<file path="config.mk">
export PLATFORM = ihp-sg13g2
export DESIGN_NAME = temporal_neuron
export DESIGN_NICKNAME = d
export VERILOG_FILES = /design/src/rtl/temporal_neuron.sv
export SDC_FILE = /design/constraint.sdc
export NUM_CORES = 1
export LEC_CHECK = 0
export BUFFER_PORTS_ARGS = -buffer_cell sg13g2_buf_2
export CORE_MARGIN = 20
export CORE_UTILIZATION = 50
export CTS_BUF_LIST = sg13g2_buf_8
export DETAILED_ROUTE_END_ITERATION = 8
export PLACE_DENSITY = 0.84
export SLEW_MARGIN = 10
export SYNTH_ARGS = -nofsm -noshare
export SYNTH_HDL_FRONTEND = slang
export SYNTH_SLANG_ARGS = --single-unit
</file>
<file path="constraint.sdc">
create_clock -name clk -period 3.59 [get_ports clk]
set_clock_uncertainty 0.2 [all_clocks]
set_input_delay 0 -clock clk [delete_from_list [all_inputs] [get_ports clk]]
set_output_delay 0 -clock clk [all_outputs]
set_load 0.02 [all_outputs]
</file>
<file path="src/rtl/temporal_neuron.sv">
// Temporal neuron: integrates weighted step-no-leak spike responses over one gamma cycle and
// reports the first threshold crossing. Optional LATERAL_INHIBIT_EN adds a sticky inhibit input.
module temporal_neuron #(
  parameter int unsigned NUM_INPUTS  = 8,
  parameter int unsigned WEIGHT_W    = 3,
  parameter int unsigned POT_W       = 8,
  parameter int unsigned TIME_PERIOD = 8,
  localparam int unsigned TW = (TIME_PERIOD > 1) ? $clog2(TIME_PERIOD) : 1
) (
  input  logic                           clk,
  input  logic                           rst,
  input  logic                           start,
  input  logic                           in_valid,
`ifdef LATERAL_INHIBIT_EN
  input  logic                           inhibit,
`endif
  input  logic [NUM_INPUTS-1:0]          spike_in,
  input  logic [NUM_INPUTS*WEIGHT_W-1:0] weights,
  input  logic [POT_W-1:0]               threshold,
  output logic                           busy,
  output logic                           out_spike,
  output logic                           out_valid,
  output logic                           fired,
  output logic [TW-1:0]                  out_time,
  output logic [POT_W-1:0]               potential
);

  localparam int unsigned SumW = WEIGHT_W + $clog2(NUM_INPUTS + 1);
  localparam int unsigned AccW = ((SumW > POT_W) ? SumW : POT_W) + 1;
  localparam logic [POT_W-1:0] PotMax = {POT_W{1'b1}};
  localparam logic [TW-1:0] LastStep = TW'(TIME_PERIOD - 1);

  typedef enum logic [1:0] {StIdle, StIntegrate, StDone} state_e;

  state_e                  state_q, state_d;
  logic [POT_W-1:0]        pot_q, pot_d;
  logic [NUM_INPUTS-1:0]   mask_q, mask_d;
  logic [TW-1:0]           step_q, step_d;
  logic [POT_W-1:0]        thr_q, thr_d;
  logic                    fired_q, fired_d;
  logic [TW-1:0]           fire_time_q, fire_time_d;
  logic                    spike_q, spike_d;
  logic                    frozen;

  logic [NUM_INPUTS-1:0]   mask_n;
  logic [SumW-1:0]         inc;
  logic [AccW-1:0]         acc;
  logic [POT_W-1:0]        pot_n;

  // Step response: every input seen so far (including this step) contributes its weight.
  always_comb begin
    mask_n = mask_q | spike_in;
    inc    = '0;
    for (int unsigned i = 0; i < NUM_INPUTS; i++) begin
      if (mask_n[i]) inc = inc + SumW'(weights[i*WEIGHT_W +: WEIGHT_W]);
    end
    acc   = AccW'(pot_q) + AccW'(inc);
    pot_n = (acc > AccW'(PotMax)) ? PotMax : acc[POT_W-1:0];
  end

`ifdef LATERAL_INHIBIT_EN
  logic inhib_q, inhib_d;
  // Inhibition only bites before the neuron has fired.
  assign frozen = !fired_q && (inhib_q || inhibit);
`else
  assign frozen = 1'b0;
`endif

  always_comb begin
    state_d     = state_q;
    pot_d       = pot_q;
    mask_d      = mask_q;
    step_d      = step_q;
    thr_d       = thr_q;
    fired_d     = fired_q;
    fire_time_d = fire_time_q;
    spike_d     = 1'b0;
`ifdef LATERAL_INHIBIT_EN
    inhib_d     = inhib_q;
`endif
    unique case (state_q)
      StIdle: begin
        if (start) begin
          state_d     = StIntegrate;
          pot_d       = '0;
          mask_d      = '0;
          step_d      = '0;
          fired_d     = 1'b0;
          fire_time_d = '0;
          thr_d       = threshold;
`ifdef LATERAL_INHIBIT_EN
          inhib_d     = 1'b0;
`endif
        end
      end
      StIntegrate: begin
        if (in_valid) begin
          mask_d = mask_n;
          if (!frozen) begin
            pot_d = pot_n;
            if (!fired_q && (pot_n >= thr_q)) begin
              fired_d     = 1'b1;
              fire_time_d = step_q;
              spike_d     = 1'b1;
            end
          end
`ifdef LATERAL_INHIBIT_EN
          inhib_d = inhib_q | frozen;
`endif
          if (step_q == LastStep) begin
            state_d = StDone;
          end else begin
            step_d = step_q + TW'(1);
          end
        end
      end
      StDone:  state_d = StIdle;
      default: state_d = StIdle;
    endcase
  end

  always_ff @(posedge clk) begin
    if (rst) begin
      state_q     <= StIdle;
      pot_q       <= '0;
      mask_q      <= '0;
      step_q      <= '0;
      thr_q       <= '0;
      fired_q     <= 1'b0;
      fire_time_q <= '0;
      spike_q     <= 1'b0;
`ifdef LATERAL_INHIBIT_EN
      inhib_q     <= 1'b0;
`endif
    end else begin
      state_q     <= state_d;
      pot_q       <= pot_d;
      mask_q      <= mask_d;
      step_q      <= step_d;
      thr_q       <= thr_d;
      fired_q     <= fired_d;
      fire_time_q <= fire_time_d;
      spike_q     <= spike_d;
`ifdef LATERAL_INHIBIT_EN
      inhib_q     <= inhib_d;
`endif
    end
  end

  assign busy      = (state_q == StIntegrate);
  assign out_valid = (state_q == StDone);
  assign out_spike = spike_q;
  assign fired     = fired_q;
  assign out_time  = fired_q ? fire_time_q : LastStep;
  assign potential = pot_q;

endmodule

</file>
---- Yosys cells after proc, flatten, opt, wreduce, memory -nomap -nowiden ----
Cells that the tools add are included.
storage, ports and cells
  flip-flop bits (word level) ............. 34
  input bits .............................. 44
  output and inout bits ................... 15
  logic and storage cells ................. 71
operators by class
  add/subtract/negate cells ............... 9
  order comparisons ....................... 2
  eq/ne operators ......................... 8
  mux-type cells .......................... 31
  bitwise gates (word level) .............. 3
  reduce and logical (&&, ||, !) cells .... 10
operators with widths
  kind                 count
  $add 7x3->7          7
  $mux 7               7
  $mux 8               4
  $pmux 8 s2           2
  $mux 3               7
  $pmux 3 s2           2
  $add 8x7->9          1
  $gt 9x8->1 const B   1
  $ge 8x8->1           1
  $or 8x8->8           1
  $reduce_and 4->1     2
  $mux 2               3
  $ne 2x2->1 const B   3
  $reduce_and 3->1     2
  $mux 1               4
  $ne 2x1->1 const B   2
  $pmux 2 s2           1
  $add 3x1->3 const B  1
  $eq 3x3->1 const B   1
  $reduce_or 3->1      1
  $eq 2x1->1 const B   1
  $eq 2x2->1 const B   1
  $logic_not 2->1      1
  $not 1->1            2
  other kinds (5)      5

---- Depth between registers and ports, before layout ----
Gate-level depths: netlist of the first run.
  word-level depth ........................ 24
  mapped depth ............................ 28
  mapped depth without buffers ............ 22

---- Worst setup path before layout of the first run ----
No wires, ideal clock.
  path kind ............................... register to register
  start ................................... reg mask_q[0]
  end ..................................... reg fire_time_q[0]
  library setup time ...................... 130 ps
  data arrival time ....................... 3,483 ps
  required time ........................... 3,260 ps
  path slack .............................. -223 ps
  cell stages (with the launch flop) ...... 26
  path buffers ............................ 3
  period minus slack after synthesis ...... 3,813 ps
  path through ............................ dfrbpq_1 > o21ai_1 > xnor2_1 > buf_2 > mux2_1 > buf_2 > mux2_1 > or3_1 > buf_2 > and2_1 > and4_1 > nor4_1 > nand3_1 > xnor2_1 > nor3_2 > nor2_1 > xnor2_1 > xnor2_1 > a21o_1 > nand4_1 > xnor2_1 > a22oi_1 > a221oi_1 > nor4_2 > o21ai_1 > o21ai_1
between the ends
  longest elaborated chain between the ends .. 23
ends and longest elaborated chain
  element                         line  RTL
  start: declaration              37    logic [NUM_INPUTS-1:0] mask_q, mask_d;
  start signal: assignment        138   mask_q <= mask_d;
  $or 8x8->8 (*)                  52    mask_n = mask_q | spike_in;
  $mux 3 (*)                      55    if (mask_n[i]) inc = inc + SumW'(weights[i*WEIGHT_W +: WEIGHT_W]);
  $add 7x3->7                     55
  $mux 7 (*)                      55
  $add 7x3->7                     55
  $mux 7 (*)                      55
  $add 7x3->7                     55
  $mux 7 (*)                      55
  (+7 left out)                   n/a
  $mux 7 (*)                      55
  $add 8x7->9 (*)                 57    acc = AccW'(pot_q) + AccW'(inc);
  $gt 9x8->1                      58    pot_n = (acc > AccW'(PotMax)) ? PotMax : acc[POT_W-1:0];
  $mux 8 (*)                      58
  $ge 8x8->1 (*)                  101   if (!fired_q && (pot_n >= thr_q)) begin
  $logic_and 1x1->1 (*)           101
  $ne 2x1->1 (no line) (*)        n/a
  $reduce_and 4->1 (no line) (*)  n/a
  end signal: assignment          142   fire_time_q <= fire_time_d;
  end: declaration                41    logic [TW-1:0] fire_time_q, fire_time_d;
Every way passes the cells marked *; elsewhere a longest branch is shown, timed or not.
A chain may end at the register's enable or synchronous reset.

---- Final worst setup path of the first run ----
  start ................................... reg mask_q[0]
  end ..................................... reg spike_q (netlist: out_spike)
between the ends
  longest elaborated chain between the ends .. 22
ends and longest elaborated chain
  element                 line  RTL
  $or 8x8->8 (*)          52
  $mux 3 (*)              55
  $add 7x3->7             55
  $mux 7 (*)              55
  $add 7x3->7             55
  $mux 7 (*)              55
  $add 7x3->7             55
  $mux 7 (*)              55
  (+6 left out)           n/a
  $add 7x3->7             55
  $mux 7 (*)              55
  $add 8x7->9 (*)         57
  $gt 9x8->1              58
  $mux 8 (*)              58
  $ge 8x8->1 (*)          101
  $logic_and 1x1->1 (*)   101
  $mux 1 (*)              101
  end signal: assignment  143   spike_q <= spike_d;
  end: declaration        42    logic spike_q, spike_d;
Marked as above.

==> summary.txt, run 1 <==
CTS
  – CTS tree: built
  – Clock latency at the later pin of the worst-skew pair: 0.17 ns
  – Sink Count: 34
  – Htree depth: 3
  – Clk pin slew, worst setup/hold paths: 0.03 ns
  – TritonCTS buffer count: 9
  – Clock root cell: buf_8
  – Clk buf depth: 2

Power and ir drop
  – Final Total Pwr: 1.85 mW
  – P_leak: 337 nW
  – PD cells: 185 nW/um^2
  – Peak supply drop: 5.45 mV

Synth
  – Area share of the largest cell type after synthesis: 0.221
  – Ys flop type: dfrbpq_1
  – Synth warnings: 1
  – Synth top area cells: dfrbpq_1 (22%), o21ai_1 (6.7%), a21oi_1 (6.5%), nand2_1 (6.2%), nor2_1 (5.3%)
  – Mapped Cells: 629
  – Register area share after synthesis: 0.221
  – Seq cells post-synth: 34
  – Avg Synthesized Cell Area: about 12 sq um
  – Yosys top cell by area: dfrbpq_1
  – Count of cell types in the netlist: 41
  – Post-Synthesis Cell Area: approximately 7500 sq um

Floorplan
  – Core Rows: 31
  – CORE AREA: 14300 sq um
  – Die area: between 20000 and 30000 sq um
  – Top Ports: 59
  – Tap Cells: 0
  – Initial Util: 0.526
  – Chip height: 163 microns
  – Die Width: 163 microns

Critical path
  – Crit Path Category: flip-flop to flip-flop
  – R2r worst-path depth: 31
  – Worst Setup End Kind: flip-flop
  – Critical path arrival: 4.16 ns
  – CP startpoint kind: flip-flop
  – Max stage delay cell, worst path: xor2_1
  – CP required: 3.45 ns
  – CP Max Fanout: 7
  – Max incr delay on CP: between 0.2 and 0.25 ns

Cells and area
  – Multi-input logic area: 5380 sq um
  – Layout fillers: 699
  – Commonest cells after routing, fill and taps aside: buf_1 (140), buf_2 (83), nand2_1 (62), o21ai_1 (56), a21oi_1 (51)
  – Area growth from synthesis to layout: 32.3%
  – Final instance area: approximately 10000 sq um
  – Sequential Area: between 1500 and 2000 sq um
  – Nets: 927
  – Share of post-route cells with drive strength above 1: 0.172
  – # diodes: 0
  – Most common cell after layout, fill and taps aside: buf_1

Route
  – Vias per cell: about 6.4
  – Final WL: around 20000 microns
  – DR WL/cell: 22.5 microns
  – Antenna Nets Post-Route: 0
  – Detailed-route DRC error count: 0
  – Wire length on Metal4: approximately 2300 microns
  – 1st-iter DRT viols: 529
  – Pre-antenna DRT Iters: 5
  – Vias: 5639
  – Metal2 wire length: around 10000 microns
  – DR WL Metal3: between 7000 and 8000 microns

Worst hold path
  – Hold path depth: 2
  – Worst Hold Class: flip-flop to flip-flop

STA
  – Smallest hold slack: 0.103 ns
  – Crit share post-route: 1.20
  – Max-slew violations: 0
  – Peak Freq: 233 MHz
  – Setup ws final: -0.710 ns
  – Max-fanout violation count: 0
  – Slew headroom: 0.875
  – Unrepaired setup endpoints after global routing: yes
  – Minimum clock period: 4.30 ns
  – Fin Setup TNS: -6.51 ns
  – Final hold vios: 0
  – Endpoints failing setup: 13
  – Worst slew pin tran: 0.313 ns

Global route
  – GR Util All Layers: 0.100
  – Vias in the first global route: 5210
  – Largest net degree at the start of global routing: 9
  – Congestion Overflow GR: 0
  – Global-route wire length before repair: about 32000 microns
  – Initial antenna violation count: 0

Outcome
  – Outcome: complete, but fails checks
  – Failing checks: setup timing

Placed design
  – Post-DP HPWL: around 15000 microns
  – Post-DP Area: 9030 sq um
  – IO buf count: between 50 and 60
  – Post-Place Worst Slack: -0.490 ns
  – RePlAce Congestion: 0.498

Flow run
  – Max-Cap Viols: 0
## cell usage after synthesis, types with 5 or more instances
| cell | n |
|---|---|
| or2_1 | 11 |
| a221oi_1 | 7 |
| o21ai_1 | 56 |
| xnor2_1 | 23 |
| a21oi_1 | 54 |
| nor2b_1 | 8 |
| nand2_1 | 64 |
| buf_2 | 8 |
| dfrbpq_1 | 34 |
| nor2_2 | 5 |
| or3_1 | 6 |
| xor2_1 | 7 |
| and4_1 | 9 |
| a22oi_1 | 8 |
| a21o_1 | 13 |
| mux2_1 | 13 |
| nand2b_1 | 14 |
| buf_1 | 25 |
| and3_1 | 9 |
| nand3_1 | 33 |
| or4_2 | 5 |
| nor2_1 | 55 |
| nand4_1 | 16 |
| nor4_1 | 16 |
| inv_1 | 37 |
| and2_1 | 17 |
| nor3_1 | 40 |
| nand3b_1 | 7 |
## power breakdown
| group | switching, mW | total, mW | internal [mW] |
|---|---|---|---|
| clock network | 0.119 | 0.308 | 0.190 |
| logic | 0.560 | 0.991 | 0.431 |
| registers | 0.0127 | 0.551 | 0.538 |
| total | 0.691 | 1.85 | 1.16 |
## flip-flops by register name, summed over array words and instances (netlist names)
name	cells
mask_q	8
fire_time_q	3
step_q	3
thr_q	8
out_spike	1
fired	1
potential	8
state_q	2
## through the flow
stage,instances,util
finish,888,0.696
global placement,827,0.629
CTS,883,0.687
detailed placement,827,0.629
global route,888,0.696
floorplan,662,-
## layout make-up
| class | instances | area share |
|---|---|---|
| multi-input cells | 516 | 0.539 |
| repair buffers | 251 | 0.224 |
| flip-flops and latches | 34 | 0.167 |
| tie cells | 34 | 0.0247 |
| clock buffers | 9 | 0.0213 |
| inverters | 37 | 0.0202 |
| clock inverters | 7 | 0.00382 |
## worst paths after layout
kind / start / to / slack, ns
min reg2reg: mask_q[4] / mask_q[4] / 0.10
max reg2reg: mask_q[0] / out_spike / -0.71
max: mask_q[0] / out_spike / -0.71
min: mask_q[4] / mask_q[4] / 0.10
## logic make-up (layout without fill, tap and decap cells)
kind of cell / after synthesis / in the layout / synth area share
buffers and inverters: 78 / 304 / 0.0846
XOR/XNOR: 30 / 30 / 0.0577
AO/OA/AOI/OAI: 140 / 140 / 0.183
other: 1 / 34 / 0.000962
AND/OR/NAND/NOR: 329 / 329 / 0.411
flip-flops: 34 / 34 / 0.221
multiplexers: 17 / 17 / 0.0418
## worst max-delay path: cells and delay by family, from the launching register on
kind                      cells  cell delay, ns
AOI/OAI and AO/OA            10            1.39
and+or+nand+nor               8            0.93
buffers and inverters        10            0.92
xor gates and xnor gates      3            0.56
DFF                           1            0.18
## layer usage
| metal | vias to the layer above | global-route usage | share of wire |
|---|---|---|---|
| Metal1 | 2723 | - | - |
| Metal2 | 2487 | 0.276 | 0.52 |
| Metal3 | 425 | 0.132 | 0.37 |
| Metal4 | 4 | 0.0119 | 0.11 |
| Metal5 | - | 0 | 0.00015 |
## timing repair
item,CTS,global route
endpoints found under the setup margin,13,13
pin swaps,41,23
setup buffers,21,7
hold buffers,20,0
endpoints found under the hold margin,26,0
gates resized for setup,23,13
(Power assumes the default switching activity.)
==> run 2: changes to the inputs <==
==> constraint.sdc (replaced) <==
create_clock -name clk -period 3.59 [get_ports clk]
set_clock_uncertainty 0.2 [all_clocks]
set_input_delay 0.359 -clock clk [delete_from_list [all_inputs] [get_ports clk]]
set_output_delay 0.359 -clock clk [all_outputs]
set_load 0.02 [all_outputs]
==> run 2 against run 1 <==
- the flow still finishes with violations (setup timing)
- die area stayed put
- wire length increased by 4.7%
- clock power about the same
- clock-buffer cell count stayed put
- critical endpoint is now fire_time_q[2]
- largest cell class unchanged
==> summary.txt, run 2 (synthesis results as in run 1) <==
Outcome
  – Outcome: complete, but fails checks
  – Failing checks: setup timing

Global route
  – Global-route wire length before repair: 29200 microns
  – Largest net degree at the start of global routing: 9
  – Initial antenna violation count: 0
  – Vias in the first global route: 4905
  – GR Util All Layers: 0.0923
  – Congestion Overflow GR: 0

Cells and area
  – Most common cell after layout, fill and taps aside: buf_1
  – Layout fillers: 688
  – # diodes: 0
  – Area growth from synthesis to layout: 33.5%
  – Finished Layout Cells: 909
  – Share of post-route cells with drive strength above 1: 0.179
  – Nets: 949
  – Fin util: 0.702
  – Final instance area: approximately 10000 sq um
  – Commonest cells after routing, fill and taps aside: buf_1 (180), buf_2 (83), nand2_1 (60), o21ai_1 (56), a21oi_1 (48)

CTS
  – Clk buf depth: 2
  – Clock root cell: buf_8
  – Htree depth: 3
  – Clk pin slew, worst setup/hold paths: 0.03 ns
  – CTS tree: built
  – Hold-fix buffers at CTS: 0
  – Sink Count: 34
  – TritonCTS buffer count: 9
  – Clock latency at the later pin of the worst-skew pair: 0.17 ns

Floorplan
  – Core Rows: 31
  – Tap Cells: 0
  – Die Width: 163 microns
  – Die area: 26500 sq um
  – Top Ports: 59
  – CORE AREA: 14300 sq um
  – Chip height: 163 microns
  – Initial Util: 0.526

STA
  – Minimum clock period: 4.59 ns
  – Slew headroom: 0.873
  – Final hold vios: 0
  – Worst slew pin tran: between 0.3 and 0.4 ns
  – Max-fanout violation count: 0
  – Unrepaired setup endpoints after global routing: yes
  – Peak Freq: 218 MHz
  – Max-slew violations: 0
  – Setup ws final: -1.00 ns
  – Crit share post-route: 1.28
  – Endpoints failing setup: 13

Critical path
  – CP Max Fanout: 7
  – Worst Path Buf+Inv: 7
  – Critical path depth: 28
  – Worst Setup End Kind: flip-flop
  – CP delay by family, top: compound AO/OA/AOI/OAI gates
  – Max incr delay on CP: 0.25 ns
  – Max stage delay cell, worst path: nor3_2
  – CP required: 3.42 ns
  – CP dominant cell by count: o21ai_1
  – CP startpoint kind: input port
  – R2r worst-path depth: 27
  – Crit Path Category: input port to flip-flop
  – Critical path arrival: approximately 4.4 ns

Route
  – Detailed-route DRC error count: 0
  – Pre-antenna DRT Iters: 5
  – 1st-iter DRT viols: 548
  – DR WL/cell: ~23 microns
  – Vias: 5817
  – Antenna Nets Post-Route: 0
  – Vias per cell: 6.40
  – Final WL: between 20000 and 25000 microns

Power and ir drop
  – Peak supply drop: 10.7 mV
  – Final Total Pwr: 1.91 mW
  – P_leak: 333 nW
  – PD cells: 190 nW/um^2

Placed design
  – Post-DP HPWL: 14600 microns
  – IO buf count: 58
  – Post-DP Area: 9200 sq um
  – Placed cells: 850
  – RePlAce Congestion: 0.494
  – Post-Place Worst Slack: -0.895 ns

Worst hold path
  – Hold path depth: 2
  – Worst Hold Class: flip-flop to flip-flop

Flow run
  – Max-Cap Viols: 0
-- run 2: cell count changes in the layout (fill, tap and decap cells not counted), sizes merged --
cell / change
buf: +42
dlygate4sd3: -20
inv: -1
-- run 2: final timing paths --
path / start / endpoint / slack, ns
min reg2reg: mask_q[7] / mask_q[7] / 0.1
min: mask_q[7] / mask_q[7] / 0.1
max reg2reg: mask_q[0] / fire_time_q[2] / -0.95
max: spike_in[1] / fire_time_q[2] / -1.00
-- run 2: area by class of cell --
type | instances | area, sq um | area share
Multi-Input combinational cell | 516 | 5430 | 0.539
Timing Repair Buffer | 273 | 2280 | 0.226
Sequential cell | 34 | 1670 | 0.165
Tie cell | 34 | 247 | 0.0245
Clock buffer | 9 | 212 | 0.0211
Inverter | 37 | 203 | 0.0202
Clock inverter | 6 | 32.7 | 0.00324
-- run 2: per-layer routing --
layer   GRT usage  wire length (microns)  share of wire
Metal2      0.252                  10700           0.51
Metal3      0.129                   7740           0.37
Metal4    0.00311                   2400           0.11
Metal5          0                     34         0.0016
-- run 2: report_power, final --
part	switching [mW]	internal [mW]
logic	0.604	0.450
registers	0.0123	0.538
clock network	0.117	0.189
total	0.733	1.18
-- run 2: metrics by stage --
stage	setup TNS (ns)	hold WS (ns)
floorplan	-1.56	0.0712
global placement	-4.94	0.0848
detailed placement	-8.30	0.0885
CTS	-4.48	0.0968
global route	-11.74	0.114
finish	-9.60	0.0955
-- run 2: repair_timing --
action	4_1_cts	5_1_grt
pin swaps	29	69
resized for setup	13	42
setup endpoints to repair	13	13
setup buffers	13	33
-- run 2: worst register-to-register path: stages (launching register included) --
cell,delay [ns]
dfrbpq_1,0.19
o21ai_1,0.17
xnor2_1,0.21
buf_1,0.12
mux2_1,0.19
mux2_1,0.14
o21ai_1,0.08
buf_1,0.14
nand2_2,0.11
a221oi_1,0.24
xnor2_1,0.18
xnor2_1,0.09
buf_2,0.11
nor3_2,0.25
buf_1,0.15
nor2_2,0.05
xnor2_1,0.11
xnor2_1,0.20
buf_1,0.12
o21ai_1,0.16
a21oi_1,0.15
o21ai_1,0.19
a21o_1,0.15
a221oi_1,0.13
nor4_2,0.23
o21ai_1,0.12
buf_2,0.11
o21ai_1,0.11
==> run 3: changes to the inputs <==
Settings changed: CORE_ASPECT_RATIO from default to 0.9, PLACE_DENSITY 0.84 to default, PLACE_DENSITY_LB_ADDON from default to 0.05, TNS_END_PERCENT from default to 10.
==> run 3 against run 2 <==
- the run still ends with setup timing unresolved
- via count shrank 9.2%
- global-route usage grew 0.098 points
- final cell count shrank 0.22%
- critical path depth is the same
- critical path type unchanged
==> summary.txt, run 3 (synthesis results as in run 1) <==
Outcome
  – Outcome: complete, but fails checks
  – Failing checks: setup timing

Floorplan
  – CORE AREA: 14600 sq um
  – Core Rows: 30
  – Chip height: roughly 160 microns
  – Die area: ~27000 sq um
  – Die Width: 170 microns
  – Top Ports: 59
  – Initial Util: 0.515
  – Tap Cells: 0

Critical path
  – Critical path arrival: 4.08 ns
  – Max incr delay on CP: 0.22 ns
  – Max stage delay cell, worst path: or4_2
  – CP dominant cell by count: o21ai_1
  – CP Max Fanout: 7
  – Crit Path Category: input port to flip-flop
  – Worst Path Buf+Inv: 6
  – Worst Setup End Kind: flip-flop
  – CP delay by family, top: compound AO/OA/AOI/OAI gates
  – CP startpoint kind: input port
  – CP required: roughly 3.4 ns

CTS
  – Hold-fix buffers at CTS: 0
  – TritonCTS buffer count: 9
  – Sink Count: 34
  – Htree depth: 3
  – Clk buf depth: 2
  – Clk pin slew, worst setup/hold paths: approximately 0.030 ns
  – Clock latency at the later pin of the worst-skew pair: between 0.15 and 0.2 ns
  – Clock root cell: buf_8
  – CTS tree: built

Flow run
  – Max-Cap Viols: 0

STA
  – Max-fanout violation count: 0
  – Endpoints failing setup: 13
  – Minimum clock period: 4.24 ns
  – Slew headroom: 0.883
  – Crit share post-route: 1.18
  – Worst slew pin tran: 0.293 ns
  – Final hold vios: 0
  – Unrepaired setup endpoints after global routing: yes
  – Peak Freq: 236 MHz
  – Setup ws final: -0.654 ns
  – Max-slew violations: 0

Cells and area
  – Fin util: 0.679
  – Sequential Area: around 1700 sq um
  – Most common cell after layout, fill and taps aside: buf_1
  – Layout fillers: 799
  – Final instance area: between 9000 and 10000 sq um
  – Share of post-route cells with drive strength above 1: 0.164
  – Commonest cells after routing, fill and taps aside: buf_1 (182), buf_2 (83), nand2_1 (60), o21ai_1 (56), nor2_1 (50)
  – # diodes: 0
  – Area growth from synthesis to layout: 31.8%
  – Multi-input logic area: roughly 5400 sq um
  – Nets: 947

Route
  – Detailed-route DRC error count: 0
  – Final WL: 18200 microns
  – Antenna Nets Post-Route: 0
  – Vias: 5280
  – Pre-antenna DRT Iters: 4
  – DR WL/cell: about 20 microns
  – 1st-iter DRT viols: 325
  – Vias per cell: 5.82

Power and ir drop
  – Switching Share: 0.358
  – Psw: 0.651 mW
  – Sequential share of power: 0.303
  – Internal: 1.16 mW
  – Part of the power in combinational logic: 0.527
  – Peak supply drop: 5.17 mV
  – P_leak: 339 nW
  – PD cells: 183 nW/um^2
  – Clock power frac: 0.170

Global route
  – Global-route wire length before repair: between 20000 and 30000 microns
  – Initial antenna violation count: 0
  – Most used routing layer: Metal2
  – Metal3 GRT Util: 0.137
  – Metal4 Track Usage GR: 0.00230
  – GR Util All Layers: 0.0933
  – Global-route Metal2 utilization: 0.248
  – Congestion Overflow GR: 0
  – Vias in the first global route: 5090
  – Largest net degree at the start of global routing: 9

Placed design
  – IO buf count: 58
  – Post-DP Area: 9200 sq um
  – Post-DP HPWL: ~15000 microns
  – RePlAce Congestion: 0.514

Worst hold path
  – Worst Hold Class: flip-flop to flip-flop
## run 3: cell types whose count changed in the layout (fill, tap and decap cells not counted), sizes merged
cell  previous run  this run
buf            282       280
## run 3: timing repair
item,CTS,global route
endpoints found under the setup margin,13,13
pin swaps,40,35
cloned,0,0
hold endpoints to repair,0,0
setup buffers,27,14
resized for setup,24,12
## run 3: stage by stage
step	power (mW)	hold WS [ns]	instances	setup slack (ns)	TNS [ns]
global route	1.93	0.124	907	-0.885	-8.51
detailed placement	1.37	0.0940	852	-0.739	-6.91
floorplan	1.12	0.0712	662	-0.349	-1.63
global placement	1.35	0.0825	852	-0.552	-4.91
CTS	1.76	0.102	894	-0.443	-2.87
finish	1.82	0.104	907	-0.654	-5.36
## run 3: metal layers
metal	vias up	wire length (microns)
Metal1	2766	-
Metal2	2348	9850
Metal3	166	7590
Metal4	0	744
Metal5	-	0
## run 3: worst min-delay path: cells and delay by family (launching register included)
kind | cells | cell delay (ns)
flops | 1 | 0.17
compound gates | 1 | 0.06
simple gates | 1 | 0.03
## run 3: power by group through the flow
stage | clock [mW] | sequential (mW) | combinational [mW]
6_report | 0.308 | 0.550 | 0.957
5_1_grt | 0.331 | 0.552 | 1.05
4_1_cts | 0.317 | 0.550 | 0.897
3_5_place_dp | 0 | 0.555 | 0.820
3_3_place_gp | 0 | 0.554 | 0.791
2_1_floorplan | 0 | 0.555 | 0.563
## run 3: layout make-up
type	count	share of cell area
Clock buffer	9	0.0213
Timing Repair Buffer	271	0.221
Multi-Input combinational cell	516	0.542
Tie cell	34	0.0248
Inverter	37	0.0203
Clock inverter	6	0.00328
Sequential cell	34	0.167
## run 3: final timing paths
| kind | from | end | slack [ns] | depth (start not counted) |
|---|---|---|---|---|
| setup / recovery | spike_in[1] | fire_time_q[2] | -0.65 | 28 |
| hold / removal | thr_q[2] | thr_q[2] | 0.10 | 2 |
| setup reg to reg | mask_q[0] | fire_time_q[2] | -0.60 | 27 |
| hold reg to reg | thr_q[2] | thr_q[2] | 0.10 | 2 |
